**src/rtl/mem_view_reader.sv**
```systemverilog
// mem_view_reader: steps an address pointer from debounced buttons, fetches
// the selected memory word through a small REQ/WAIT/LATCH sequence and shows
// the latched word as four hex digits on a multiplexed 7-segment display.

// Conditions one raw asynchronous input: two-flop synchronizer followed by a
// debounce counter. chg_o strobes for one cycle when a new level is accepted;
// level_o is the previously accepted level during that strobe.
module mem_view_reader_deb #(
   parameter int DEB_CYCLES = 250000
) (
   input  logic clk_i,
   input  logic rst_i,
   input  logic raw_i,
   output logic level_o,
   output logic chg_o
);
   localparam int CNT_W = (DEB_CYCLES > 1) ? $clog2(DEB_CYCLES + 1) : 1;
   localparam logic [CNT_W-1:0] CNT_MAX = CNT_W'(DEB_CYCLES - 1);

   logic             sync1_q;
   logic             sync2_q;
   logic             lvl_q;
   logic             lvl_d;
   logic [CNT_W-1:0] cnt_q;
   logic [CNT_W-1:0] cnt_d;
   logic             upd_s;

   // Count consecutive samples that disagree with the accepted level.
   always_comb begin
      lvl_d = lvl_q;
      cnt_d = cnt_q;
      upd_s = 1'b0;
      if (sync2_q != lvl_q) begin
         if (cnt_q == CNT_MAX) begin
            upd_s = 1'b1;
            lvl_d = sync2_q;
            cnt_d = '0;
         end else begin
            cnt_d = cnt_q + CNT_W'(1);
         end
      end else begin
         cnt_d = '0;
      end
   end

   // Synchronizer, accepted level and debounce counter registers.
   always_ff @(posedge clk_i or posedge rst_i) begin
      if (rst_i) begin
         sync1_q <= 1'b0;
         sync2_q <= 1'b0;
         lvl_q   <= 1'b0;
         cnt_q   <= '0;
      end else begin
         sync1_q <= raw_i;
         sync2_q <= sync1_q;
         lvl_q   <= lvl_d;
         cnt_q   <= cnt_d;
      end
   end

   assign level_o = lvl_q;
   assign chg_o   = upd_s;
endmodule

module mem_view_reader #(
   parameter int ADDR_W     = 5,
   parameter int DEB_CYCLES = 250000,
   parameter int REF_BITS   = 18
) (
   input  logic              clk,
   input  logic              rst,
   input  logic              btn_next,
   input  logic              btn_prev,
   input  logic              sw_sel,
   output logic [ADDR_W-1:0] imem_addr,
   input  logic [15:0]       imem_rdata,
   output logic [ADDR_W-1:0] dmem_addr,
   input  logic [15:0]       dmem_rdata,
   output logic [ADDR_W:0]   led,
   output logic [6:0]        seg,
   output logic [3:0]        an
);
   typedef enum logic [1:0] {
      ST_IDLE  = 2'd0,
      ST_REQ   = 2'd1,
      ST_WAIT  = 2'd2,
      ST_LATCH = 2'd3
   } state_t;

   // Active-low {g..a} pattern for one hex digit.
   function automatic logic [6:0] hex7(input logic [3:0] nib);
      logic [6:0] pat;
      case (nib)
         4'h0:    pat = 7'b1000000;
         4'h1:    pat = 7'b1111001;
         4'h2:    pat = 7'b0100100;
         4'h3:    pat = 7'b0110000;
         4'h4:    pat = 7'b0011001;
         4'h5:    pat = 7'b0010010;
         4'h6:    pat = 7'b0000010;
         4'h7:    pat = 7'b1111000;
         4'h8:    pat = 7'b0000000;
         4'h9:    pat = 7'b0010000;
         4'hA:    pat = 7'b0001000;
         4'hB:    pat = 7'b0000011;
         4'hC:    pat = 7'b1000110;
         4'hD:    pat = 7'b0100001;
         4'hE:    pat = 7'b0000110;
         4'hF:    pat = 7'b0001110;
         default: pat = 7'b1111111;
      endcase
      return pat;
   endfunction

   state_t              state_q;
   state_t              state_d;
   logic [ADDR_W-1:0]   addr_q;
   logic [ADDR_W-1:0]   addr_d;
   logic                sel_q;
   logic                sel_d;
   logic [15:0]         shown_q;
   logic [15:0]         shown_d;
   logic [ADDR_W:0]     led_q;
   logic [REF_BITS-1:0] ref_q;
   logic [REF_BITS-1:0] ref_d;
   logic [6:0]          seg_q;
   logic [6:0]          seg_d;
   logic [3:0]          an_q;
   logic [3:0]          an_d;

   logic                next_lvl_s;
   logic                next_chg_s;
   logic                prev_lvl_s;
   logic                prev_chg_s;
   logic                sel_lvl_s;
   logic                sel_chg_s;
   logic                next_pls_s;
   logic                prev_pls_s;
   logic                step_s;
   logic [ADDR_W-1:0]   step_addr_s;
   logic [1:0]          digit_s;
   logic [3:0]          nib_s;

   mem_view_reader_deb #(.DEB_CYCLES(DEB_CYCLES)) u_deb_next (
      .clk_i   (clk),
      .rst_i   (rst),
      .raw_i   (btn_next),
      .level_o (next_lvl_s),
      .chg_o   (next_chg_s)
   );

   mem_view_reader_deb #(.DEB_CYCLES(DEB_CYCLES)) u_deb_prev (
      .clk_i   (clk),
      .rst_i   (rst),
      .raw_i   (btn_prev),
      .level_o (prev_lvl_s),
      .chg_o   (prev_chg_s)
   );

   mem_view_reader_deb #(.DEB_CYCLES(DEB_CYCLES)) u_deb_sel (
      .clk_i   (clk),
      .rst_i   (rst),
      .raw_i   (sw_sel),
      .level_o (sel_lvl_s),
      .chg_o   (sel_chg_s)
   );

   // Press pulses fire only on an accepted 0->1 change; releases are ignored.
   assign next_pls_s = next_chg_s & ~next_lvl_s;
   assign prev_pls_s = prev_chg_s & ~prev_lvl_s;

   // Step decode: simultaneous presses cancel, arithmetic wraps naturally.
   always_comb begin
      step_s      = 1'b0;
      step_addr_s = addr_q;
      if (next_pls_s && !prev_pls_s) begin
         step_s      = 1'b1;
         step_addr_s = addr_q + ADDR_W'(1);
      end else if (prev_pls_s && !next_pls_s) begin
         step_s      = 1'b1;
         step_addr_s = addr_q - ADDR_W'(1);
      end else begin
         step_s      = 1'b0;
         step_addr_s = addr_q;
      end
   end

   // Fetch sequencer: only IDLE accepts steps/select changes, others drop them.
   always_comb begin
      state_d = state_q;
      addr_d  = addr_q;
      sel_d   = sel_q;
      shown_d = shown_q;
      case (state_q)
         ST_IDLE: begin
            if (step_s || sel_chg_s) begin
               addr_d  = step_addr_s;
               state_d = ST_REQ;
               if (sel_chg_s) begin
                  sel_d = ~sel_lvl_s;
               end else begin
                  sel_d = sel_q;
               end
            end else begin
               state_d = ST_IDLE;
            end
         end
         ST_REQ: begin
            state_d = ST_WAIT;
         end
         ST_WAIT: begin
            state_d = ST_LATCH;
         end
         ST_LATCH: begin
            if (sel_q) begin
               shown_d = dmem_rdata;
            end else begin
               shown_d = imem_rdata;
            end
            state_d = ST_IDLE;
         end
         default: begin
            state_d = ST_REQ;
         end
      endcase
   end

   // Fetch sequencer state, pointer, select, shown word and LED registers.
   always_ff @(posedge clk or posedge rst) begin
      if (rst) begin
         state_q <= ST_REQ;
         addr_q  <= '0;
         sel_q   <= 1'b0;
         shown_q <= 16'h0000;
         led_q   <= '0;
      end else begin
         state_q <= state_d;
         addr_q  <= addr_d;
         sel_q   <= sel_d;
         shown_q <= shown_d;
         led_q   <= {sel_d, addr_d};
      end
   end

   // Display scan: pick the digit from the refresh counter's top two bits.
   always_comb begin
      ref_d   = ref_q + REF_BITS'(1);
      digit_s = ref_q[REF_BITS-1 -: 2];
      case (digit_s)
         2'd0:    nib_s = shown_q[3:0];
         2'd1:    nib_s = shown_q[7:4];
         2'd2:    nib_s = shown_q[11:8];
         2'd3:    nib_s = shown_q[15:12];
         default: nib_s = shown_q[3:0];
      endcase
      an_d  = ~(4'b0001 << digit_s);
      seg_d = hex7(nib_s);
   end

   // Refresh counter plus anode/segment registers updated together.
   always_ff @(posedge clk or posedge rst) begin
      if (rst) begin
         ref_q <= '0;
         an_q  <= 4'b1110;
         seg_q <= 7'b1000000;
      end else begin
         ref_q <= ref_d;
         an_q  <= an_d;
         seg_q <= seg_d;
      end
   end

   assign imem_addr = addr_q;
   assign dmem_addr = addr_q;
   assign led       = led_q;
   assign seg       = seg_q;
   assign an        = an_q;
endmodule

```
**config.mk**
```make
export PLATFORM = asap7
export DESIGN_NAME = mem_view_reader
export DESIGN_NICKNAME = d
export VERILOG_FILES = /design/src/rtl/mem_view_reader.sv
export SDC_FILE = /design/constraint.sdc
export NUM_CORES = 1
export LEC_CHECK = 0
export ABC_AREA = 1
export BUFFER_PORTS_ARGS = -buffer_cell BUFx2_ASAP7_75t_R
export CORE_MARGIN = 1
export CORE_UTILIZATION = 26
export CORNER = TC
export DETAILED_ROUTE_END_ITERATION = 12
export SLEW_MARGIN = 5
export SYNTH_ARGS = -nofsm -noshare
export SYNTH_HDL_FRONTEND = slang
export SYNTH_SLANG_ARGS = --single-unit
```
**constraint.sdc**
```tcl
# times in ps, capacitances in fF
create_clock -name clk -period 680 [get_ports clk]
set_input_delay 136 -clock clk [delete_from_list [all_inputs] [get_ports clk]]
set_output_delay 136 -clock clk [all_outputs]
set_load 10 [all_outputs]
```
# [Word-level counts from Yosys, hierarchy flattened]
# Memory sizes are Yosys's and may differ from the RTL's. A register that Yosys moved wholly into a read port is not among the register bits.
# Cells that the tools add are included.
# W data, S select, Z words.
[word_totals] reg_bits=115 mem_bits_ro=112 in_bits=37 out_inout_bits=27 wordCells=80 memories=1
[classes] n_addsub=6 n_eq_ne=12 n_shift=1 muxes=25 bitwise=6 n_reduce_logical=10
[mem_list] name="(name not given)" depth=16 width=7 read_ports=1 rd_clocked_by_memory_dff=1 wr=0 line_no="93" source="case (nib)"
[op_table] op="$mux W18" n=6
[op_table] op="$add A18 B1 Y18 const B" n=4
[op_table] op="$eq A18 B18 Y1 const B" n=3
[op_table] op="$mux W5" n=4
[op_table] op="$mux W16" n=1
[op_table] op="$pmux W4 S4" n=1
[op_table] op="$mux W1" n=12
[op_table] op="$eq A2 B2 Y1 const B" n=4
[op_table] op="$pmux W2 S4" n=1
[op_table] op="$reduce_and A2 Y1" n=3
[op_table] op="$add A5 B1 Y5 const B" n=1
[op_table] op="$sub A5 B1 Y5 const B" n=1
[op_table] op="$eq A2 B1 Y1 const B" n=2
[op_table] op="$logic_not A2 Y1" n=2
[op_table] op="$not A4 Y4" n=1
[op_table] op="$shl A1 B2 Y4 const A" n=1
[op_table] op="$ne A1 B1 Y1" n=3
[op_table] op="$not A1 Y1" n=3
[op_table] op="$and A1 B1 Y1" n=2
[op_table] op="$logic_and A1 B1 Y1" n=2
[op_table] op="$logic_not A1 Y1" n=2
[op_table] op="$logic_or A1 B1 Y1" n=1

# [Depth between registers and ports, before layout]
# Gate-level depths: netlist of run 1.
[logic_depth] word_depth=11 ltp_mapped=11 ltp_nobuf=10

# [Modules after synthesis]
# From an unflattened synthesis of run 1, not the netlist that was laid out.
[hier_totals] hier_cells=731 hier_area_um2=101.244
[by_module_without_submodules] module="mem_view_reader_deb" instances=3 cells_each=131 area_per_inst_um2=18.444
[by_module_without_submodules] module="mem_view_reader" instances=1 cells_each=338 area_per_inst_um2=45.912

# [Least setup slack after synthesis of run 1]
# OpenSTA, ideal clock, no wires.
[synth_path] path_type="reg2out" from="register led[2] (netlist name)" to="output port imem_addr[2]" t_arrival_ps=189.6 t_required_ps=544.0 slack_ps=354.4 path_stages_with_launch=3 n_path_buf=1 cell_sequence="DFFASRHQNx1 > INVx1 > BUFx2"
[synth_rtl] item="to (decl)" line_no="75" source="output logic [ADDR_W-1:0] imem_addr,"

# [Worst setup path after layout of run 1]
[layout_path] from="register led_q[5], in the netlist led[5]" to="output port led[5]"
[layout_rtl] item="from (decl)" line_no="123" source="logic [ADDR_W:0] led_q;"
[layout_rtl] item="from (signal assigned)" line_no="241" source="led_q <= {sel_d, addr_d};"
[layout_rtl] item="to (decl)" line_no="79" source="output logic [ADDR_W:0] led,"
# No word-level cell between the ends.

==> results of run 1 <==
kinds of logic (layout without fill, tap and decap cells):
group                     count (synthesis)  count (layout)  share of synthesized area
and+or+nand+nor                         316             316                      0.311
xor gates and xnor gates                 27              27                     0.0433
DFF                                     116             116                      0.439
AOI/OAI and AO/OA                       129             129                      0.130
other                                     1             116                   0.000437
buffers and inverters                   146             223                     0.0759
per-stage QoR:
| step | area (um2) | utilization | std cells |
|---|---|---|---|
| after floorplan | 105 | - | 850 |
| after global placement | 112 | 0.295 | 1039 |
| after detailed placement | 112 | 0.295 | 1039 |
| after CTS | 118 | 0.309 | 1071 |
| after global routing | 118 | 0.309 | 1071 |
| final | 118 | 0.309 | 1071 |
cells in the mapped netlist, types with 2 or more instances:
library cell	number
BUFx12f_ASAP7_75t_R	2
NOR2x2_ASAP7_75t_R	5
DFFASRHQNx1_ASAP7_75t_R	116
NOR2x1_ASAP7_75t_R	83
NAND3x1_ASAP7_75t_R	18
NAND2x1_ASAP7_75t_R	87
AND4x1_ASAP7_75t_R	4
AOI21x1_ASAP7_75t_R	19
INVx1_ASAP7_75t_R	120
AO21x1_ASAP7_75t_R	56
OAI21x1_ASAP7_75t_R	19
NOR3x1_ASAP7_75t_R	9
XNOR2x2_ASAP7_75t_R	6
NAND2x2_ASAP7_75t_R	10
AND3x1_ASAP7_75t_R	43
OR3x1_ASAP7_75t_R	17
BUFx2_ASAP7_75t_R	17
OR2x2_ASAP7_75t_R	2
XOR2x2_ASAP7_75t_R	21
OA21x2_ASAP7_75t_R	31
OR4x1_ASAP7_75t_R	7
INVx2_ASAP7_75t_R	4
AND2x2_ASAP7_75t_R	23
OR3x2_ASAP7_75t_R	2
flip-flops by register name (all words and copies together) (netlist names), 2 cells and up:
| register | cells |
|---|---|
| led | 6 |
| u_deb_sel.cnt_q | 18 |
| ref_q | 18 |
| state_q | 2 |
| an | 4 |
| u_deb_next.cnt_q | 18 |
| shown_q | 16 |
| u_deb_prev.cnt_q | 18 |
| seg | 7 |
cell type report:
cell class | instances | area (um2)
Fill cell | 1739 | 262
Clock buffer | 27 | 4.96
Inverter | 126 | 5.77
Timing Repair Buffer | 65 | 4.77
Tie cell | 116 | 5.07
Tap cell | 144 | 4.20
Multi-Input combinational cell | 472 | 48.5
Sequential cell | 116 | 44.0
Clock inverter | 5 | 0.394
metal layers:
layer  vias to the layer above  track usage  part of all wire
M1                        2561            -                 -
M2                        3671        0.110              0.43
M3                         205       0.0919              0.48
M4                          38       0.0169             0.071
M5                           0       0.0129             0.022
M6                           0            0                 0
M7                           -            0                 0
final timing paths:
kind	from	end	slack, ps
worst min-delay path	u_deb_next.sync1_q	u_deb_next.sync2_q	44
min in group asynchronous	rst	ref_q[5]	80
max in group asynchronous	rst	seg[6]	455
worst max register to register	ref_q[16]	seg[3]	348
worst max-delay path	led[5]	led[5]	200
worst min register to register	u_deb_next.sync1_q	u_deb_next.sync2_q	44
power groups by stage:
stage | clock network, mW | registers [mW] | logic, mW
3_3_place_gp | 0 | 0.124 | 0.0199
6_report | 0.236 | 0.121 | 0.0199
5_1_grt | 0.247 | 0.121 | 0.0216
2_1_floorplan | 0 | 0.124 | 0.0141
4_1_cts | 0.239 | 0.121 | 0.0200
3_5_place_dp | 0 | 0.124 | 0.0199
critical path: cells and delay by family (launching register included):
family   cells  cell delay (ps)
buf+inv      2              147
flops        1              110
==> metrics.txt, run 1 <==
relative slew slack=0.467; share of total power in sequential cells=0.321; clock share of power=0.626; synthesis-to-finish area growth=17.5%; Crit path required time=544 ps; leakage power summed over all cells=88.7 nW; M4 WL post-DR=between 100 and 150 um; cells taking the most area after synthesis=DFFASRHQNx1_ASAP7_75t_R (44%), NAND2x1_ASAP7_75t_R (7.6%), NOR2x1_ASAP7_75t_R (7.3%), INVx1_ASAP7_75t_R (5.2%), AO21x1_ASAP7_75t_R (4.9%); dominant cell type by area after synthesis=DFFASRHQNx1_ASAP7_75t_R; maximum cell stage delay along the critical path=110 ps; post-cts hold buffer count=0; Final min period=480 ps; cell area after synthesis=100 um2; Worst Skew=5.56 ps; Yosys warnings=1; Power Internal=0.275 mW; element type at the critical path start=flop; H-tree lvl count=4; crit path max fanout=18; M3 layer wire length in the routed design=826 um; aggregate global routing overflow=0; number of sinks handled by clock tree synthesis=116; average routed wire per standard cell=roughly 1.6 um; Bufs on Longest Clock Path=2; post-synth top area share=0.439; power per cell area=3200 nW/um2; Routed Antenna Nets=0; async set or reset register ratio after synthesis=1.00; most used flip-flop cell after synthesis=DFFASRHQNx1_ASAP7_75t_R; DR vias/cell=6.05; count of pins over their slew limit=0; Placement Rows=72; Max Freq=around 2100 MHz; Net Sw Power=0.101 mW; synthesized area divided by synthesized cell count=0.136 um2; cell with the largest stage delay on the worst path=DFFASRHQNx1_ASAP7_75t_R; Port Buffer Count=between 60 and 70; share of total power consumed by net switching=0.269; boundary pin count=64; post-placement setup slack=287 ps; wire length of the first global-routing pass=2850 um; total setup buffers inserted after CTS=0; die outline width=21.6 um; most common cell after layout, fill and taps aside=INVx1_ASAP7_75t_R; cts repair resizes=0; Min Hold Slack=44.2 ps; endpoint type of the worst setup path=primary output; cells after synthesis=approximately 740; overall power of the completed layout=0.376 mW; RSZ-0062 raised after global routing=false; share of post-route cells with drive strength above 1=0.228; Clock Latency Late Sink=85 ps; routability-driven placement congestion ratio=0.533; #FFs+latches synth=116; number of global-route vias before repair=6,111; number of nets in the layout=roughly 950; Seq/Total Area, Yosys=0.439; number of distinct library cell variants in the gate-level netlist after synthesis=38; Die Area=467 um2; r2r worst-path depth=8; gr usage total=0.0474; Fin Setup TNS=0 ps; kind of critical path=flop to primary output; length of routed wiring on M2=745 um; count of vias placed by the detailed router=6,475; first-pass iteration count of the detailed router=4; outcome=finished clean; maximum number of pins on one net before global-route repair=50; initial core utilization=0.263; combinational share of power=0.053; core area=roughly 380 um2; number of DRC violations after detailed routing=0; maximum ir drop on the vdd rail=1550 uV; TritonCTS clock tree=built; Worst Slack Setup Final=approximately 200 ps; crit-path cells=INVx1 > BUFx2; Worst Hold Path Cells=1; CTS clock-pin slew for the worst setup and hold paths=14 ps; hold violation total from the final report=0; most frequent cells in the layout=INVx1_ASAP7_75t_R (119), DFFASRHQNx1_ASAP7_75t_R (116), TIEHIx1_ASAP7_75t_R (116), NAND2x1_ASAP7_75t_R (87), NOR2x1_ASAP7_75t_R (83); estimated wirelength of the detail-placed design=1310 um; Post-Route WL=~1700 um; arrival time of data at the critical path endpoint=344 ps; final setup vio count=0; number of design-rule violations left by the first detailed-router iteration=84; Vert. Die Dim=21.6 um; Inserted Diodes=0; max cap viols=0; number of buffers inserted during clock tree synthesis=17; actual slew at the worst max-slew pin=171 ps; cell chosen for the clock root=BUFx4_ASAP7_75t_R; type of the most critical hold path=flop to flop; final worst-path cycle share=0.706
No activity file was read; power rests on OpenSTA's default activity.
==> run 2: changes to the inputs <==
- ABC_AREA: 1 -> 0
- clock period: 680 -> 390 ps (I/O delays scaled with it)
==> run 2 against run 1 <==
Net effect:
- routed wire length shrank 14%
- critical endpoint is now ref_q[17]
- design area decreased by 12%
- non-clock buffer count up 18
- clock skew rose by 0.94 ps
- critical path type is now flop to flop
- final cell count is 17% lower
- sequential cell count unchanged
- clock-buffer cell count fell by 6
==> metrics.txt, run 2 <==
post-route non-filler standard cell count=~900; most common cell in the netlist=DFFASRHQNx1_ASAP7_75t_R; Inserted Diodes=0; first-pass iteration count of the detailed router=4; setup slack of the most critical reg-to-reg path=26 ps; crit-path cells=OR5x1 > OR5x1 > OR5x1 > OR3x1 > OR3x1 > XNOR2x1; average routed wire per standard cell=1.66 um; maximum cell stage delay along the critical path=69 ps; endpoint type of the worst setup path=flop; Crit path required time=451 ps; Buf/Inv on CP=0; Final min period=364 ps; core area=322 um2; Worst Hold Path Cells=2; post-cts hold buffer count=3; Post-Route WL=around 1500 um; kind of critical path=flop to flop; number of distinct library cell variants in the gate-level netlist after synthesis=30; Vert. Die Dim=20.1 um; relative slew slack=0.557; gr usage total=0.0468; crit-path leading delay family=simple AND/OR/NAND/NOR gates; RSZ-0062 raised after global routing=false; Port Buffer Count=63; most frequent cells in the layout=DFFASRHQNx1_ASAP7_75t_R (116), TIEHIx1_ASAP7_75t_R (116), NAND2x1_ASAP7_75t_R (69), BUFx2_ASAP7_75t_R (66), INVx1_ASAP7_75t_R (61); cell chosen for the clock root=BUFx4_ASAP7_75t_R; routability-driven placement congestion ratio=0.515; post-layout utilization of the core=0.322; final setup vio count=0; boundary pin count=64; estimated wirelength of the detail-placed design=1080 um; max cap viols=0; Worst Skew=6.50 ps; leakage power summed over all cells=80.2 nW; most used flip-flop cell after synthesis=DFFASRHQNx1_ASAP7_75t_R; Placement Rows=66; number of DRC violations after detailed routing=0; cell with the largest stage delay on the worst path=DFFASRHQNx1_ASAP7_75t_R; number of global-route vias before repair=between 5,000 and 6,000; arrival time of data at the critical path endpoint=425 ps; cells after synthesis=between 500 and 600; die outline width=20.1 um; aggregate global routing overflow=0; async set or reset register ratio after synthesis=1.00; Routed Antenna Nets=0; dominant cell type by area after synthesis=DFFASRHQNx1_ASAP7_75t_R; hold wc startpoint=btn_prev; DR vias/cell=6.08; wire length of the first global-routing pass=2470 um; total setup buffers inserted after CTS=0; crit path max fanout=4; count of pins over their slew limit=0; startpoint of the most critical register-to-register path=ref_q[2]; TritonCTS clock tree=built; final worst-path cycle share=0.933; Fin Setup TNS=0 ps; number of design-rule violations left by the first detailed-router iteration=106; cell area after synthesis=85.5 um2; outcome=finished clean; Clock Latency Late Sink=84 ps; H-tree lvl count=4; Post-DP Area=a little under 100 um2; Yosys warnings=1; Die Area=405 um2; cts repair resizes=0; Seq/Total Area, Yosys=0.514; number of sinks handled by clock tree synthesis=116; #FFs+latches synth=116; Bufs on Longest Clock Path=2; Max Freq=2750 MHz; library cell appearing most often on the critical path=OR5x1_ASAP7_75t_R; overall power of the completed layout=0.671 mW; power per cell area=6460 nW/um2; number of placed instances with taps included=approximately 860; synthesis-to-finish area growth=21.4%; maximum ir drop on the vdd rail=2660 uV; Endpoint, Worst Hold=u_deb_prev.sync1_q; initial core utilization=0.265; synthesized area divided by synthesized cell count=0.152 um2; number of buffers inserted during clock tree synthesis=17; maximum number of pins on one net before global-route repair=43; r2r worst-path depth=6; total stage count of the critical path=6; type of the most critical hold path=input pin to flop; number of nets in the layout=785; share of post-route cells with drive strength above 1=0.307; actual slew at the worst max-slew pin=142 ps; Layout Cell Area excl Fill=approximately 100 um2; cell types with the highest counts after synthesis=DFFASRHQNx1_ASAP7_75t_R (116), NAND2x1_ASAP7_75t_R (69), INVx1_ASAP7_75t_R (62), AND3x1_ASAP7_75t_R (48), BUFx2_ASAP7_75t_R (32); CTS clock-pin slew for the worst setup and hold paths=16 ps; endpoint of the most critical register-to-register path=ref_q[17]; cells taking the most area after synthesis=DFFASRHQNx1_ASAP7_75t_R (51%), NAND2x1_ASAP7_75t_R (7.1%), XOR2x2_ASAP7_75t_R (5.1%), AND3x1_ASAP7_75t_R (4.9%), OA211x2_ASAP7_75t_R (3.3%); post-synth top area share=0.514; count of vias placed by the detailed router=5,432; hold violation total from the final report=0; element type at the critical path start=flop
-- run 2: cell types whose count changed after synthesis, moves of 17 or more --
cell                 before  now
NOR2x1_ASAP7_75t_R       83   10
INVx1_ASAP7_75t_R       120   62
AO21x1_ASAP7_75t_R       56    6
OA21x2_ASAP7_75t_R       31    6
OA211x2_ASAP7_75t_R       0   24
OR2x2_ASAP7_75t_R         2   26
NAND2x1_ASAP7_75t_R      87   69
NAND3x1_ASAP7_75t_R      18    1
-- run 2: power by group --
group	total, mW	switching [mW]	internal (mW)
clock	0.406	0.169	0.238
sequential	0.230	0.00368	0.226
combinational	0.0349	0.0227	0.0122
-- run 2: worst max path at each step --
stage / start / to / slack [ps]
2_1_floorplan: ref_q[0] / ref_q[17] / 19
5_1_grt: ref_q[2] / ref_q[17] / 15
3_5_place_dp: ref_q[2] / ref_q[17] / 24
6_report: ref_q[2] / ref_q[17] / 26
3_3_place_gp: ref_q[2] / ref_q[17] / 26
4_1_cts: ref_q[2] / ref_q[17] / 26
-- run 2: routing by layer --
layer,global-route usage,routed length (um),vias up,part of all wire
M5,0.0175,50,0,0.034
M1,-,-,2127,-
M2,0.111,642,3077,0.43
M4,0.0154,90,43,0.061
M3,0.0874,702,185,0.47
M7,0,0,-,0
M6,0,0,0,0
-- run 2: area by class of cell --
cell class,instances,area (um2)
tap,132,3.85
timing repair buffer,83,6.30
tie,116,5.07
sequential,116,44.0
clock buffer,21,4.18
multi-input combinational,352,36.5
fill,1471,218
inverter,62,2.74
clock inverter,11,1.28
-- run 2: through the flow --
step / setup WS [ps] / hold slack [ps]
after floorplan: 18.5 / 46.6
after global placement: 26.4 / 47.0
after detailed placement: 24.1 / 47.5
after CTS: 26.0 / 8.52
after global routing: 14.8 / 5.15
final: 26.1 / 11.3
-- run 2: logic make-up after synthesis --
group	synth area share
adder cells (fa/ha/maj)	0.00153
AND/OR/NAND/NOR	0.245
XOR/XNOR	0.0677
AO/OA/AOI/OAI	0.112
other	0.000511
buffers and inverters	0.0590
flip-flops	0.514
==> run 3: changes to the inputs <==
- GPL_TIMING_DRIVEN: unset -> 0
- SYNTH_HIERARCHICAL: unset -> 1
- SYNTH_MINIMUM_KEEP_SIZE: unset -> 0
==> run 3 against run 2 <==
Net effect:
- first-iteration DRC count increased by 40%
- clock skew is 0.43 ps lower
- die area increased by 4.4%
- setup slack worse by 15 ps
- routed wire length is 3.2% higher
- non-clock buffer count is 23 higher
- critical path type unchanged
- largest power group unchanged
==> metrics.txt, run 3 <==
max cap viols=0; setup slack of the most critical reg-to-reg path=11 ps; kind of critical path=flop to flop; Yosys warnings=35; Routed Antenna Nets=0; number of distinct library cell variants in the gate-level netlist after synthesis=33; Seq/Total Area, Yosys=0.490; Inserted Diodes=0; cell chosen for the clock root=BUFx4_ASAP7_75t_R; Buf/Inv on CP=2; synthesized area divided by synthesized cell count=0.151 um2; type of the most critical hold path=input pin to flop; most common cell in the netlist=DFFASRHQNx1_ASAP7_75t_R; Clock Latency Late Sink=84 ps; r2r worst-path depth=9; number of nets in the layout=835; most frequent cells in the layout=DFFASRHQNx1_ASAP7_75t_R (116), TIEHIx1_ASAP7_75t_R (116), BUFx2_ASAP7_75t_R (95), INVx1_ASAP7_75t_R (69), NAND2x1_ASAP7_75t_R (66); number of DRC violations after detailed routing=0; count of pins over their slew limit=0; startpoint of the most critical register-to-register path=u_deb_prev/cnt_q[15]; maximum cell stage delay along the critical path=66 ps; estimated wirelength of the detail-placed design=1120 um; final setup vio count=0; Crit path required time=452 ps; DR vias/cell=approximately 6.1; cell area after synthesis=between 80 and 90 um2; relative slew slack=0.428; async set or reset register ratio after synthesis=1.00; Max Freq=2640 MHz; M4 WL post-DR=67 um; most used flip-flop cell after synthesis=DFFASRHQNx1_ASAP7_75t_R; final worst-path cycle share=0.972; Placement Rows=68; maximum ir drop on the vdd rail=~2800 uV; Vert. Die Dim=20.6 um; wire length of the first global-routing pass=between 2000 and 3000 um; Die Area=around 420 um2; number of buffers inserted during clock tree synthesis=17; CTS clock-pin slew for the worst setup and hold paths=14 ps; M3 layer wire length in the routed design=around 760 um; Port Buffer Count=63; #FFs+latches synth=~120; first-pass iteration count of the detailed router=4; outcome=finished clean; cell with the largest stage delay on the worst path=DFFASRHQNx1_ASAP7_75t_R; overall power of the completed layout=0.655 mW; die outline width=between 20 and 25 um; core area=340 um2; synthesis-to-finish area growth=21.9%; initial core utilization=0.264; Worst Skew=6.07 ps; power per cell area=approximately 6000 nW/um2; hold violation total from the final report=0; dominant cell type by area after synthesis=DFFASRHQNx1_ASAP7_75t_R; crit-path leading delay family=simple AND/OR/NAND/NOR gates; maximum number of pins on one net before global-route repair=28; cts repair resizes=0; Fin Setup TNS=0 ps; boundary pin count=64; total stage count of the critical path=9; number of placed instances with taps included=between 900 and 1,000; cells taking the most area after synthesis=DFFASRHQNx1_ASAP7_75t_R (49%), NAND2x1_ASAP7_75t_R (6.4%), XOR2x2_ASAP7_75t_R (4.3%), OA211x2_ASAP7_75t_R (3.9%), AND3x1_ASAP7_75t_R (3.7%); post-route non-filler standard cell count=947; library cell appearing most often on the critical path=OR4x1_ASAP7_75t_R; endpoint of the most critical register-to-register path=led[1]; number of sinks handled by clock tree synthesis=around 120; average routed wire per standard cell=1.62 um; element type at the critical path start=flop; post-synth top area share=0.490; actual slew at the worst max-slew pin=183 ps; share of post-route cells with drive strength above 1=0.338; number of design-rule violations left by the first detailed-router iteration=148; number of global-route vias before repair=~5,500; H-tree lvl count=4; first element of the critical path=u_deb_prev/cnt_q[15]; crit path max fanout=10; crit-path cells=OR3x1 > OR4x1 > OR4x1 > INVx1 > AOI211x1 > BUFx2 > AND2x2 > OA21x2 > XNOR2x2; count of vias placed by the detailed router=roughly 5,800; routability-driven placement congestion ratio=0.537; endpoint type of the worst setup path=flop; Bufs on Longest Clock Path=2; length of routed wiring on M2=approximately 630 um; TritonCTS clock tree=built; arrival time of data at the critical path endpoint=441 ps; cells after synthesis=between 500 and 600; aggregate global routing overflow=0; Post-Route WL=1530 um; cell types with the highest counts after synthesis=DFFASRHQNx1_ASAP7_75t_R (116), INVx1_ASAP7_75t_R (70), NAND2x1_ASAP7_75t_R (66), AND3x1_ASAP7_75t_R (38); capture point of the critical path=led[1]; Min Hold Slack=14.0 ps; gr usage total=0.0454; leakage power summed over all cells=87.6 nW; Final min period=379 ps
run 3: cell types whose count changed after synthesis, sizes merged, moves of 4 or more:
cell   previous run  this run
AND2             24        32
AND3             48        44
AO221             0         4
AO32              6         1
INV              62        70
NOR2             10         4
OA211            24        30
OR4              11        30
XNOR2             9         5
run 3: stage by stage:
stage	setup slack, ps	area (um2)	utilization
2_1_floorplan	11.5	94.7	-
3_3_place_gp	-4.23	103	0.304
3_5_place_dp	-5.83	104	0.304
4_1_cts	4.88	109	0.321
5_1_grt	-0.174	109	0.322
6_report	10.9	109	0.322
run 3: power by group:
| group | internal [mW] | leakage, nW | switching (mW) |
|---|---|---|---|
| logic | 0.0129 | 62.1 | 0.0232 |
| registers | 0.226 | 18.3 | 0.00403 |
| clock network | 0.232 | 7.21 | 0.157 |
run 3: logic make-up after synthesis:
logic type                 share of synthesized area
AOI/OAI and AO/OA                              0.137
xor gates and xnor gates                      0.0520
adders and majority gates                    0.00146
buffers and inverters                         0.0658
DFF                                            0.490
other                                        0.00195
and+or+nand+nor                                0.252
run 3: routing by layer:
| layer | up-vias | global-route usage | share of wire |
|---|---|---|---|
| M1 | 2299 | - | - |
| M4 | 59 | 0.0128 | 0.044 |
| M3 | 194 | 0.0886 | 0.50 |
| M6 | 0 | 0 | 0 |
| M2 | 3215 | 0.102 | 0.41 |
| M7 | - | 0 | 0 |
| M5 | 0 | 0.0191 | 0.046 |
run 3: timing repair:
| item | 4_1_cts | 5_1_grt |
|---|---|---|
| pin swaps | 1 | 2 |
| endpoints found under the hold margin | 3 | 0 |
| setup buffers | 2 | 4 |
| endpoints found under the setup margin | 4 | 3 |
| hold buffers | 3 | 0 |
run 3: layout make-up:
class | instances | area, um2
sequential | 116 | 44.0
multi-input combinational | 371 | 39.7
buffer | 33 | 2.84
fill | 1607 | 231
timing repair buffer | 73 | 5.66
tap | 136 | 3.97
inverter | 70 | 3.08
clock buffer | 23 | 4.24
clock inverter | 9 | 0.846
tie | 116 | 5.07
run 3: worst min-delay path by stage:
stage	end	startpoint	slack, ps	cells after the start
4_1_cts	u_deb_prev/sync1_q	btn_prev	10	2
2_1_floorplan	u_deb_next/sync2_q	u_deb_next/sync1_q	47	1
5_1_grt	u_deb_prev/sync1_q	btn_prev	7	2
6_report	u_deb_sel/sync1_q	sw_sel	14	2
3_3_place_gp	u_deb_prev/sync2_q	u_deb_prev/sync1_q	47	1
3_5_place_dp	u_deb_sel/sync2_q	u_deb_sel/sync1_q	47	1
run 3: worst reg2reg max path, delay by kind of cell, from the launching register on:
kind | cells | stage delay [ps]
buf+inv | 2 | 49
simple gates | 4 | 169
flops | 1 | 66
xor+xnor | 1 | 28
compound gates | 2 | 46
